$ cat config.mk
export PLATFORM = asap7
export DESIGN_NAME = msfsm_io_event_adapter
export DESIGN_NICKNAME = d
export VERILOG_FILES = /design/src/rtl/msfsm_io_event_adapter.sv
export SDC_FILE = /design/constraint.sdc
export NUM_CORES = 1
export LEC_CHECK = 0
export ABC_AREA = 0
export BUFFER_PORTS_ARGS = -buffer_cell BUFx2_ASAP7_75t_R
export CAP_MARGIN = 20
export CORE_MARGIN = 1
export CORE_UTILIZATION = 45
export CORNER = TC
export CTS_CLUSTER_DIAMETER = 25
export DETAILED_ROUTE_END_ITERATION = 8
export GPL_TIMING_DRIVEN = 0
export PLACE_DENSITY_LB_ADDON = 0.08
export SYNTH_ARGS = -nofsm -noshare
export SYNTH_HDL_FRONTEND = slang
export SYNTH_SLANG_ARGS = --single-unit
$ cat constraint.sdc
# times in ps, capacitances in fF
create_clock -name clk -period 451 [get_ports clk]
set_input_delay 90.2 -clock clk [delete_from_list [all_inputs] [get_ports clk]]
set_output_delay 90.2 -clock clk [all_outputs]
set_load 2 [all_outputs]
$ cat src/rtl/msfsm_io_event_adapter.sv
// Event adapter around the XOR-gate MSFSM cluster: level inputs become held
// plus/minus events, and the FSMs' output pulses are folded back into a level.
module msfsm_io_event_adapter #(
  parameter int              N_IN     = 2,
  parameter logic [N_IN-1:0] IN_INIT  = {N_IN{1'b0}},
  parameter logic            OUT_INIT = 1'b0
) (
  input  logic            clk,
  input  logic            reset,
  input  logic [N_IN-1:0] in_level,
  input  logic [N_IN-1:0] in_ready,
  output logic [N_IN-1:0] ev_plus,
  output logic [N_IN-1:0] ev_minus,
  input  logic            out_plus,
  input  logic            out_minus,
  output logic            out_level,
  output logic            out_change,
  output logic            busy,
  output logic [N_IN-1:0] err_glitch,
  output logic            err_out
);

  typedef enum logic {
    ST_STABLE = 1'b0,
    ST_ARMED  = 1'b1
  } ch_state_e;

  ch_state_e       state_q [N_IN];
  ch_state_e       state_d [N_IN];
  logic [N_IN-1:0] trk_q, trk_d;
  logic [N_IN-1:0] pol_q, pol_d;
  logic [N_IN-1:0] ready_q;
  logic [N_IN-1:0] ev_plus_q, ev_plus_d;
  logic [N_IN-1:0] ev_minus_q, ev_minus_d;
  logic [N_IN-1:0] err_glitch_q, err_glitch_d;
  logic            busy_q, busy_d;
  logic            out_level_q, out_level_d;
  logic            out_change_q, out_change_d;
  logic            err_out_q, err_out_d;

  // Per-channel next state; events are decoded from the next state so the
  // outputs come straight from flops.
  always_comb begin
    for (int i = 0; i < N_IN; i++) begin
      state_d[i]      = state_q[i];
      trk_d[i]        = trk_q[i];
      pol_d[i]        = pol_q[i];
      err_glitch_d[i] = err_glitch_q[i];
      case (state_q[i])
        ST_STABLE: begin
          if (in_level[i] != trk_q[i]) begin
            state_d[i] = ST_ARMED;
            pol_d[i]   = in_level[i];
          end else begin
            state_d[i] = ST_STABLE;
          end
        end
        ST_ARMED: begin
          // Consumption beats a simultaneous revert; the revert re-arms next edge.
          if (ready_q[i] && !in_ready[i]) begin
            trk_d[i]   = pol_q[i];
            state_d[i] = ST_STABLE;
          end else if (in_level[i] == trk_q[i]) begin
            state_d[i]      = ST_STABLE;
            err_glitch_d[i] = 1'b1;
          end else begin
            state_d[i] = ST_ARMED;
          end
        end
        default: begin
          state_d[i] = ST_STABLE;
        end
      endcase
      ev_plus_d[i]  = (state_d[i] == ST_ARMED) &&  pol_d[i];
      ev_minus_d[i] = (state_d[i] == ST_ARMED) && !pol_d[i];
    end
    busy_d = |(ev_plus_d | ev_minus_d);
  end

  // Output-side pulse folding and protocol check.
  always_comb begin
    out_level_d  = out_level_q;
    out_change_d = 1'b0;
    err_out_d    = err_out_q;
    case ({out_plus, out_minus})
      2'b10: begin
        if (!out_level_q) begin
          out_level_d  = 1'b1;
          out_change_d = 1'b1;
        end else begin
          err_out_d = 1'b1;
        end
      end
      2'b01: begin
        if (out_level_q) begin
          out_level_d  = 1'b0;
          out_change_d = 1'b1;
        end else begin
          err_out_d = 1'b1;
        end
      end
      2'b11: begin
        err_out_d = 1'b1;
      end
      default: begin
        out_change_d = 1'b0;
      end
    endcase
  end

  // State and output registers.
  always_ff @(posedge clk) begin
    if (reset) begin
      for (int i = 0; i < N_IN; i++) begin
        state_q[i] <= ST_STABLE;
      end
      trk_q        <= IN_INIT;
      pol_q        <= {N_IN{1'b0}};
      ready_q      <= {N_IN{1'b0}};
      ev_plus_q    <= {N_IN{1'b0}};
      ev_minus_q   <= {N_IN{1'b0}};
      err_glitch_q <= {N_IN{1'b0}};
      busy_q       <= 1'b0;
      out_level_q  <= OUT_INIT;
      out_change_q <= 1'b0;
      err_out_q    <= 1'b0;
    end else begin
      for (int i = 0; i < N_IN; i++) begin
        state_q[i] <= state_d[i];
      end
      trk_q        <= trk_d;
      pol_q        <= pol_d;
      ready_q      <= in_ready;
      ev_plus_q    <= ev_plus_d;
      ev_minus_q   <= ev_minus_d;
      err_glitch_q <= err_glitch_d;
      busy_q       <= busy_d;
      out_level_q  <= out_level_d;
      out_change_q <= out_change_d;
      err_out_q    <= err_out_d;
    end
  end

  assign ev_plus    = ev_plus_q;
  assign ev_minus   = ev_minus_q;
  assign err_glitch = err_glitch_q;
  assign busy       = busy_q;
  assign out_level  = out_level_q;
  assign out_change = out_change_q;
  assign err_out    = err_out_q;

endmodule

==> Word level (Yosys, flattened, before mapping) <==
Memories as Yosys holds them, arrays and structs flattened.
Index checks and enable logic that the tools add are counted.
{ "totals": {"n_memories": 1, "in_bits": 8, "mem_bits_rw": 2, "output_inout_bits": 10, "ff_bits": 16, "elab_cells": 71} }
{ "mem_list": {"columns": ["name", "words", "width", "rd", "rd_clocked_by_memory_dff", "wr", "line_no", "source"], "rows": [
  ["state_q", 2, 1, 2, 0, 2, "28", "ch_state_e state_q [N_IN];"]
]} }
{ "classes": {"bitwise_logic": 7, "n_mux": 24, "n_eq_ne": 9, "n_reduce_logical": 18} }
{ "op_table": {"columns": ["op", "count"], "rows": [
  ["1-bit 2-to-1 mux", 19],
  ["3-bit AND reduction", 3],
  ["1-bit one-hot mux with 2 select lines", 4],
  ["1-bit logical AND", 6],
  ["2-bit equality test, second input constant", 2],
  ["1-bit logical NOT", 4],
  ["2-bit inequality test, second input constant", 2],
  ["1-bit NOT", 4],
  ["2-bit AND reduction", 2],
  ["1-bit one-hot mux with 3 select lines", 1],
  ["3-bit nonzero test", 1],
  ["1-bit equality test", 2],
  ["2-bit by 1-bit equality test with 1-bit output, second input constant", 1],
  ["1-bit inequality test", 2],
  ["1-bit OR", 2],
  ["2-bit OR", 1],
  ["2-bit nonzero test", 1],
  ["2-bit OR reduction", 1]
]} }

==> Depth between registers and ports, before layout <==
Gate-level depths: netlist of the first run.
{ "logic_depth": {"word_depth": 7, "ltp_mapped": 5, "mapped_depth_nobuf": 4} }

==> Least setup slack after synthesis of the first run <==
OpenSTA, ideal clock, no wires.
{ "synth_timing": {"kind": "input port to flip-flop", "start": "in reset", "end": "reg ev_minus_q[1], in the netlist ev_minus[1]", "setup_time_ps": 20.2, "t_required_ps": 430.8, "cell_stages": 4, "arrival_ps": 185.3, "setup_slack_ps": 245.5, "path_buffers": 1, "path_cell_list": "BUFx3 > INVx4 > AND3x4 > AND3x2"} }
{ "synth_lines": {"columns": ["item", "line_no", "source"], "rows": [
  ["from (decl)", "9", "input logic reset,"],
  ["to (signal assigned)", "121", "ev_minus_q <= {N_IN{1'b0}};"],
  ["to (signal assigned)", "135", "ev_minus_q <= ev_minus_d;"],
  ["to (decl)", "34", "logic [N_IN-1:0] ev_minus_q, ev_minus_d;"]
]} }

==> Worst setup path after layout of the first run <==
{ "layout_timing": {"start": "reg out_level_q, in the netlist out_level", "end": "out out_level"} }
{ "layout_lines": {"columns": ["item", "line_no", "source"], "rows": [
  ["from (decl)", "37", "logic out_level_q, out_level_d;"],
  ["from (signal assigned)", "138", "out_level_q <= out_level_d;"],
  ["to (decl)", "16", "output logic out_level,"]
]} }
No word-level cell between the ends.

==> summary.txt, run 1 <==
Floorplanning
  – Total die area: 47.46 sq um
  – Initial Util: 48.24%
  – Row count: 17
  – IO Count: 18
  – Die width: 6.889 um
  – Core area: 22.31 sq um
  – Die H: 6.889 um

Flow run
  – Max Cap Violations: 0

Critical path
  – Reg2Reg Setup Slack: 275 ps
  – Reg-to-reg startpoint: trk_q[1]
  – CP Max Fanout: 4
  – Critical Path Source: out_level
  – WP data arrival: 157 ps
  – Critical Path Start Type: register
  – Kind of critical path: register to output pin
  – CP required: 361 ps
  – Worst setup EP type: output pin

Detailed routing
  – Final wirelength: 136 um
  – Routed length per instance: 1.038 um
  – Drt pass-1 iters: 2
  – Via density: 4.756
  – Total number of vias: 623
  – Antenna Violating Nets Remaining: 0
  – DRC errors left: 0
  – 1st-iter DRT viols: 9

Timing
  – Layout Skew: 3.627 ps
  – Worst Tran Pin Value: 42.17 ps
  – Worst rel slew slack: 86.82%
  – RSZ-0062 raised after global routing: false
  – Tcrit/Tclk final: 54.90%
  – Final min period: 247.6 ps
  – Final count of hold timing violations: 0
  – F_max: 4039 MHz
  – Total negative slack: 0 ps
  – Setup violators final: 0
  – Max-slew violation count: 0
  – WHS: 52.30 ps

Power
  – Switching power: 0.02411 mW
  – Comb power frac: 17.7%
  – Worst vdd ir: 0.002504 V
  – Clock power share: 26.8%
  – Sequential share of power: 55.5%
  – Internal power: 0.07006 mW
  – P per Cell Area: 7106 nW/um^2
  – Lkg Pwr: 10.61 nW
  – Switching share of power: 25.60%
  – Total Power: 0.09418 mW

Hold path
  – Worst hold path class: register to register
  – Beginning of the worst hold path: err_glitch[0]

Yosys
  – Cell taking the most area after synthesis: DFFHQNx1
  – Post-Syn Area per Cell: 0.1397 sq um
  – Top FF cell, synth: DFFHQNx1
  – Ys Warns: 1
  – Ranking of synthesized cells by area: DFFHQNx1 49%, INVx1 6.5%, OA21x2 5.7%
  – #FFs+latches synth: 18
  – Mapped Area: 10.76 sq um
  – Most instantiated cells after synthesis: 18 x DFFHQNx1, 16 x INVx1, 6 x AND2x2, 6 x OA21x2
  – Xor/xnor share of the synthesized area: 2.981%
  – Async set-reset flop share out of synthesis: 0%
  – Top-count cell post-synth: DFFHQNx1
  – Compound-cell area share of the yosys netlist: 15.45%
  – Adder-cell share of the synthesized area: 1.220%
  – Simple-gate share of the synthesized area: 22.63%
  – Largest family of logic cells by synthesized area: simple AND/OR/NAND/NOR gates
  – Sequential fraction of the synthesis area: 48.78%
  – Synth top area share: 48.78%
  – Netlist cell types: 23
  – Synthesized instance count: 77
  – Syn nets: 85

Clock tree
  – Clock-pin slew on the worst setup and hold paths: 31 ps
  – Post-CTS setup buffer count: 0
  – Worst skew pair latency: 45 ps
  – CTS max path bufs: 2
  – Cts bufs inserted: 3
  – Clock sinks: 18
  – Hold Buf Count CTS: 0
  – CTS tree: done
  – Post-CTS sizing: 0
  – Root buffer cell: BUFx2
  – H-Tree Depth: 1

Global route
  – First-pass GRT wire length: 247 um
  – Grt total ovfl: 0
  – GRT Total Usage: 4.008%
  – Vias in the first global route: 625
  – Largest net degree at the start of global routing: 11

Layout
  – ANT cells: 0
  – Finished Cell Area: 13.25 sq um
  – Share of layout cells above drive strength 1: 46.39%
  – Nets@finish: 106
  – Layout Utilization: 59.41%
  – Syn-to-layout area delta: 23.17%

Outcome
  – Status: completed

Placement
  – Port buffer count: 16
  – Dpl cell area: 12.92 sq um
  – Routability cong.: 0.4849
  – Detail Placement HPWL: 108.4 um
-- per-layer routing --
metal | track usage, % | vias to the layer above | routed length [um]
M7 | 0 | - | 0
M1 | - | 279 | -
M5 | 2.539 | 0 | 8
M4 | 1.801 | 11 | 10
M2 | 9.161 | 302 | 61
M3 | 6.483 | 31 | 56
M6 | 0 | 0 | 0
-- critical path: stages, from the launching register on --
cell and delay (ps):
DFFHQNx1 62, INVx1 23, BUFx2 27
-- per-stage QoR --
step,setup slack (ps),std cells
6_report,203.4,131
5_1_grt,195.2,131
4_1_cts,201.5,131
3_5_place_dp,230.2,127
3_3_place_gp,230.1,127
2_1_floorplan,245.5,77
-- cell usage in the layout (no fill, tap or decap), drive strengths merged --
| cell type | instances |
|---|---|
| NOR2 | 2 |
| AO21 | 2 |
| NAND3 | 1 |
| AND2 | 6 |
| OR2 | 1 |
| BUF | 21 |
| XNOR2 | 2 |
| DFFHQN | 18 |
| AOI211 | 1 |
| NOR3 | 1 |
| OA211 | 2 |
| MAJ | 1 |
| OR3 | 4 |
| OA21 | 6 |
| AOI21 | 3 |
| INV | 18 |
| OAI21 | 1 |
| AND3 | 4 |
| NAND2 | 3 |
-- cell families after synthesis --
| logic type | count (synthesis) |
|---|---|
| flops | 18 |
| simple gates | 22 |
| fa+ha+maj | 1 |
| xor+xnor | 2 |
| buf+inv | 19 |
| compound gates | 15 |
-- cell type report --
cell class,count,area [sq um]
Tap cell,34,0.9914
Timing Repair Buffer,16,1.166
Inverter,18,0.8748
Buffer,1,0.08748
Multi-Input combinational cell,40,4.549
Fill cell,135,9.054
Clock buffer,4,0.3353
Sequential cell,18,5.249
-- sequential cells by signal, indices dropped and copies added (netlist names) --
name        cells
busy            1
state_q         2
ready_q         2
out_level       1
err_out         1
ev_plus         2
out_change      1
pol_q           2
ev_minus        2
trk_q           2
err_glitch      2
-- power by group through the flow --
stage / combinational [mW] / sequential [mW] / clock (mW)
floorplan: 0.0127 / 0.0540 / 0
global placement: 0.0167 / 0.0542 / 0
detailed placement: 0.0168 / 0.0542 / 0
CTS: 0.0169 / 0.0523 / 0.0258
global route: 0.0176 / 0.0524 / 0.0269
finish: 0.0167 / 0.0522 / 0.0252
-- path summary, 6_finish.rpt --
kind | end | cells past startpoint
worst min-delay path | err_glitch[0] | 1
worst max-delay path | out_level | 2
worst min register to register | err_glitch[0] | 1
worst max register to register | ev_minus[1] | 3
No activity file was read; power rests on OpenSTA's default activity.
==> run 2: changes to the inputs <==
--- a/config.mk
+++ b/config.mk
@@ -5,7 +5,7 @@
 export SDC_FILE = /design/constraint.sdc
 export NUM_CORES = 1
 export LEC_CHECK = 0
-export ABC_AREA = 0
+export ABC_AREA = 1
 export BUFFER_PORTS_ARGS = -buffer_cell BUFx2_ASAP7_75t_R
 export CAP_MARGIN = 20
 export CORE_MARGIN = 1
==> constraint.sdc (replaced) <==
# times in ps, capacitances in fF
create_clock -name clk -period 251 [get_ports clk]
set_input_delay 50.2 -clock clk [delete_from_list [all_inputs] [get_ports clk]]
set_output_delay 50.2 -clock clk [all_outputs]
set_load 2 [all_outputs]
==> summary.txt, run 2 <==
Outcome
  – Status: completed

Detailed routing
  – M2 WL: 60 um (-1.6%)
  – Final wirelength: 146 um (+7.4%)
  – DRC errors left: 0 (unchanged)
  – Routed M3 length: 65 um (+16%)
  – Routed length per instance: 0.9733 um (-6.2%)
  – Drt pass-1 iters: 2 (unchanged)
  – 1st-iter DRT viols: 1 (-8)
  – Total number of vias: 689 (+11%)
  – Via density: 4.593 (-3.4%)
  – Antenna Violating Nets Remaining: 0 (unchanged)
  – Routed wl M4: 12 um (+20%)

Timing
  – F_max: 4723 MHz
  – Tcrit/Tclk final: 84.36%
  – Max-slew violation count: 0 (unchanged)
  – WHS: 13.31 ps (-39.00 ps)
  – Final min period: 211.7 ps
  – RSZ-0062 raised after global routing: false
  – Setup ws final: 39.26 ps (-164.1 ps)
  – Layout Skew: 3.431 ps (-0.1968 ps)
  – Worst Tran Pin Value: 51.56 ps (+9.388 ps)
  – Final count of hold timing violations: 0 (unchanged)
  – Setup violators final: 0 (unchanged)
  – Worst rel slew slack: 83.89% (-2.9 points)
  – Total negative slack: 0 ps (unchanged)

Yosys
  – Cell taking the most area after synthesis: DFFHQNx1
  – Sequential fraction of the synthesis area: 43.22% (-5.6 points)
  – Syn nets: 102 (+20%)
  – Top-count cell post-synth: INVx1
  – Post-Syn Area per Cell: 0.1292 sq um (-7.5%)
  – Top FF cell, synth: DFFHQNx1
  – Ys Warns: 1 (unchanged)
  – Netlist cell types: 16 (-30%)
  – Async set-reset flop share out of synthesis: 0% (unchanged)
  – Ranking of synthesized cells by area: DFFHQNx1 43%, NOR2x1 11%, AOI21x1 7.7%
  – Mapped Area: 12.15 sq um (+13%)
  – #FFs+latches synth: 18 (unchanged)
  – Synthesized instance count: 94 (+22%)
  – Most instantiated cells after synthesis: 19 x INVx1, 18 x DFFHQNx1, 15 x NOR2x1, 8 x AOI21x1, 8 x NAND2x1
  – Synth top area share: 43.22% (-5.6 points)

Layout
  – Commonest non-fill, non-tap cells in the layout: 19 x INVx1, 19 x BUFx2, 18 x DFFHQNx1
  – ANT cells: 0 (unchanged)
  – Nets@finish: 123 (+16%)
  – Syn-to-layout area delta: 21.01%
  – Layout Utilization: 58.95% (-0.46 points)
  – Finished Cell Area: 14.70 sq um (+11%)
  – Share of layout cells above drive strength 1: 28.95% (-17 points)
  – Layout Cells excl Fill: 150 (+15%)

Global route
  – Vias in the first global route: 730 (+17%)
  – Largest net degree at the start of global routing: 11 (unchanged)
  – GRT Total Usage: 4.165% (+0.16 points)
  – Grt total ovfl: 0 (unchanged)
  – First-pass GRT wire length: 271 um (+9.7%)

Critical path
  – Worst setup EP type: output pin
  – CP Max Fanout: 4 (unchanged)
  – Critical Path Start Type: register
  – Kind of critical path: register to output pin
  – CP required: 201 ps (-160 ps)
  – Reg2Reg Setup Slack: 76 ps (-199 ps)
  – WP data arrival: 162 ps (+4 ps)

Clock tree
  – Post-CTS setup buffer count: 0 (unchanged)
  – Clock-pin slew on the worst setup and hold paths: 31 ps (about the same)
  – CTS tree: done
  – CTS max path bufs: 2 (unchanged)
  – Post-CTS sizing: 0 (unchanged)
  – Cts bufs inserted: 3 (unchanged)
  – Clock sinks: 18 (unchanged)
  – Root buffer cell: BUFx2
  – H-Tree Depth: 1 (unchanged)
  – Worst skew pair latency: 45 ps (about the same)
  – Hold Buf Count CTS: 0 (unchanged)

Floorplanning
  – Total die area: 51.77 sq um (+9.1%)
  – Initial Util: 48.71% (+0.48 points)
  – Die H: 7.195 um (+4.4%)
  – IO Count: 18 (unchanged)
  – Core area: 24.93 sq um (+12%)
  – Row count: 18 (+1)
  – Die width: 7.195 um (+4.4%)

Placement
  – Detail Placement HPWL: 122.1 um (+13%)
  – Dpl cell area: 14.36 sq um (+11%)
  – Port buffer count: 16 (unchanged)
  – Pre-CTS WS: 73.58 ps (-156.6 ps)
  – Routability cong.: 0.4680 (-3.5%)
  – Placed cell count: 146 (+15%)

Power
  – P per Cell Area: 11,490 nW/um^2 (+62%)
  – Total Power: 0.1688 mW (+79%)
  – Lkg Pwr: 11.36 nW (+7.0%)
  – Worst vdd ir: 0.004437 V (+77%)

Flow run
  – Max Cap Violations: 0 (unchanged)

Hold path
  – Worst hold path class: primary input to register
-- run 2: path summary, 6_finish.rpt --
path                                    start            end  cells after the start
worst max register to register  state_q[0][0]           busy                      4
worst min-delay path                    reset  err_glitch[0]                      2
worst min register to register  err_glitch[1]  err_glitch[1]                      1
worst max-delay path                out_level      out_level                      2
-- run 2: area by class of cell --
type / instances / area, sq um
Multi-Input combinational cell: 51 / 5.453
Inverter: 22 / 1.006
Timing Repair Buffer: 16 / 1.166
Tap cell: 36 / 1.050
Buffer: 3 / 0.4374
Sequential cell: 18 / 5.249
Clock buffer: 4 / 0.3353
Fill cell: 153 / 10.24
-- run 2: cell families (layout without fill, tap and decap cells) --
logic type,count (synthesis),after routing,share of synthesized area [%]
and+or+nand+nor,36,36,29.89
buffers and inverters,25,45,11.88
DFF,18,18,43.22
AOI/OAI and AO/OA,13,13,12.12
xor gates and xnor gates,2,2,2.881
-- run 2: layer usage --
layer,part of all wire [%],track usage [%],up-vias
M3,45,7.745,22
M6,0,0,0
M5,4.8,2.429,0
M7,0,0,-
M4,8.2,2.295,12
M2,41,8.124,341
M1,-,-,314
-- run 2: critical path: stages (launching register included) --
cell and delay [ps]:
DFFHQNx1 70, INVx1 22, BUFx2 25
-- run 2: power by group --
group	switching, mW	leakage, nW	internal, mW
Sequential	0.00381	4.06	0.0900
Combinational	0.0171	6.96	0.0123
Clock	0.0259	0.341	0.0196
Total	0.0469	11.4	0.122
==> run 3: changes to the inputs <==
==> constraint.sdc (replaced) <==
# times in ps, capacitances in fF
create_clock -name clk -period 175 [get_ports clk]
set_input_delay 35 -clock clk [delete_from_list [all_inputs] [get_ports clk]]
set_output_delay 35 -clock clk [all_outputs]
set_load 2 [all_outputs]
==> summary.txt, run 3 (synthesis gave the netlist of run 2 again) <==
Critical path
  – Critical Path Start Type: register
  – CP required: 140 ps (-61 ps)
  – Worst setup EP type: output pin
  – Kind of critical path: register to output pin
  – Slowest library cell on the worst path: DFFHQNx1
  – Worst R2R Path Depth: 5 (+1)
  – R2R Path End: busy
  – CP Buf/Inv Count: 2 (unchanged)
  – Critical Path Source: out_level
  – Reg-to-reg startpoint: trk_q[0]
  – WP depth: 2 (unchanged)
  – Crit-path cells: INVx1, BUFx3
  – Crit path largest cell delay: 60 ps (-10 ps)
  – CP Max Fanout: 2 (-2)
  – WP data arrival: 143 ps (-19 ps)
  – Reg2Reg Setup Slack: 7 ps (-69 ps)
  – Critical path's top delay family: flip-flops

Clock tree
  – Clock-pin slew on the worst setup and hold paths: 31 ps (about the same)
  – Root buffer cell: BUFx2
  – Cts bufs inserted: 3 (unchanged)
  – CTS max path bufs: 2 (unchanged)
  – Worst skew pair latency: 45 ps (about the same)
  – H-Tree Depth: 1 (unchanged)
  – Clock sinks: 18 (unchanged)
  – CTS tree: done

Timing
  – Setup violators final: 1 (+1)
  – Max-slew violation count: 0 (unchanged)
  – Final count of hold timing violations: 0 (unchanged)
  – F_max: 5623 MHz
  – Worst rel slew slack: 85.92% (+2.0 points)
  – Worst Tran Pin Value: 45.06 ps (-6.496 ps)
  – Final min period: 177.8 ps
  – Layout Skew: 3.392 ps (-0.03856 ps)
  – Setup ws final: -2.828 ps (-42.09 ps)
  – WHS: 6.926 ps (-6.380 ps)
  – Tcrit/Tclk final: 101.6%
  – RSZ-0062 raised after global routing: true

Hold path
  – Beginning of the worst hold path: in_ready[0]
  – Cells on Worst Hold Path: 2 (unchanged)
  – Worst hold path class: primary input to register
  – Hold endpoint: ready_q[0]

Global route
  – First-pass GRT wire length: 283 um (+4.4%)
  – Grt total ovfl: 0 (unchanged)
  – GRT Total Usage: 4.307% (+0.14 points)
  – Vias in the first global route: 762 (+4.4%)
  – Largest net degree at the start of global routing: 11 (unchanged)

Outcome
  – Failing checks: negative setup slack
  – Status: finished, violations left

Layout
  – ANT cells: 0 (unchanged)
  – Commonest non-fill, non-tap cells in the layout: 19 x INVx1, 18 x DFFHQNx1, 17 x BUFx2
  – Nets@finish: 132 (+7.3%)
  – Fillers: 150 (-2.0%)
  – Share of layout cells above drive strength 1: 34.15% (+5.2 points)
  – Most common cell after layout, fill and taps aside: INVx1
  – Syn-to-layout area delta: 27.73%

Placement
  – Port buffer count: 16 (unchanged)
  – Routability cong.: 0.4680 (unchanged)
  – Detail Placement HPWL: 122.1 um (unchanged)

Flow run
  – Max Cap Violations: 0 (unchanged)

Power
  – Worst vdd ir: 0.006272 V (+41%)
  – P per Cell Area: 16,000 nW/um^2 (+39%)
  – Sequential share of power: 53.7% (-1.9 points)
  – Switching power: 0.06880 mW (+47%)
  – Comb power frac: 19.9% (+2.5 points)
  – Total Power: 0.2483 mW (+47%)
  – Clock power share: 26.4% (-0.6 points)
  – Internal power: 0.1795 mW (+47%)
  – Switching share of power: 27.71% (-0.054 points)
  – Lkg Pwr: 12.77 nW (+12%)

Detailed routing
  – 1st-iter DRT viols: 1 (unchanged)
  – Total number of vias: 732 (+6.2%)
  – Drt pass-1 iters: 2 (unchanged)
  – Via density: 4.604 (+0.23%)
  – Routed length per instance: 0.9748 um (+0.16%)
  – Antenna Violating Nets Remaining: 0 (unchanged)
  – DRC errors left: 0 (unchanged)
  – Final wirelength: 155 um (+6.2%)

Floorplanning
  – IO Count: 18 (unchanged)
  – Die H: 7.195 um (unchanged)
  – Die width: 7.195 um (unchanged)
  – Core area: 24.93 sq um (unchanged)
  – Total die area: 51.77 sq um (unchanged)
  – Initial Util: 48.71% (unchanged)
  – Row count: 18 (unchanged)
run 3: cell count changes in the layout (fill, tap and decap cells not counted):
cell and change:
BUFx2 -2, BUFx3 +11
run 3: worst max path at each step:
stage	end
after global placement	busy
final	out_level
after CTS	out_level
after detailed placement	busy
after floorplan	busy
after global routing	out_level
run 3: final cells by class:
class / instances / area [sq um] / area share, %
Timing Repair Buffer: 25 / 1.983 / 12.78
Multi-Input combinational cell: 51 / 5.453 / 35.15
Sequential cell: 18 / 5.249 / 33.83
Buffer: 3 / 0.4374 / 2.820
Clock buffer: 4 / 0.3353 / 2.162
Inverter: 22 / 1.006 / 6.485
Tap cell: 36 / 1.050 / 6.767
run 3: layer usage:
metal / wire, um / global-route usage, % / share of wire, %
M2: 60 / 8.266 / 39
M3: 74 / 8.245 / 48
M4: 12 / 2.377 / 7.7
M5: 7 / 2.345 / 4.5
M6: 0 / 0 / 0
M7: 0 / 0 / 0
run 3: what timing repair did:
action / CTS / global route
pin swaps: 0 / 0
setup endpoints to repair: 4 / 5
endpoints found under the hold margin: 4 / 0
resized for setup: 1 / 2
hold buffers: 1 / 0
setup buffers: 5 / 3
run 3: worst register-to-register path: stages (launching register included):
cell	delay (ps)
DFFHQNx1	58
BUFx6f	25
XOR2x1	30
INVx2	13
NAND2x2	14
NAND2x1	17
run 3: per-stage QoR:
step	cell area [sq um]	instances	setup WS, ps	TNS [ps]	util, %
4_1_cts	15.22	156	-2.022	-2.022	61.05
3_5_place_dp	14.36	146	-2.422	-2.422	57.60
3_3_place_gp	14.36	146	-1.287	-1.287	57.60
5_1_grt	15.51	159	-9.214	-15.75	62.22
6_report	15.51	159	-2.828	-2.828	62.22
2_1_floorplan	12.15	94	7.412	0	-
run 3: power groups by stage:
stage,Combinational (mW),Sequential [mW],Clock [mW]
floorplan,0.0320,0.139,0
global placement,0.0425,0.140,0
detailed placement,0.0428,0.140,0
CTS,0.0471,0.134,0.0674
global route,0.0521,0.134,0.0704
finish,0.0495,0.133,0.0655
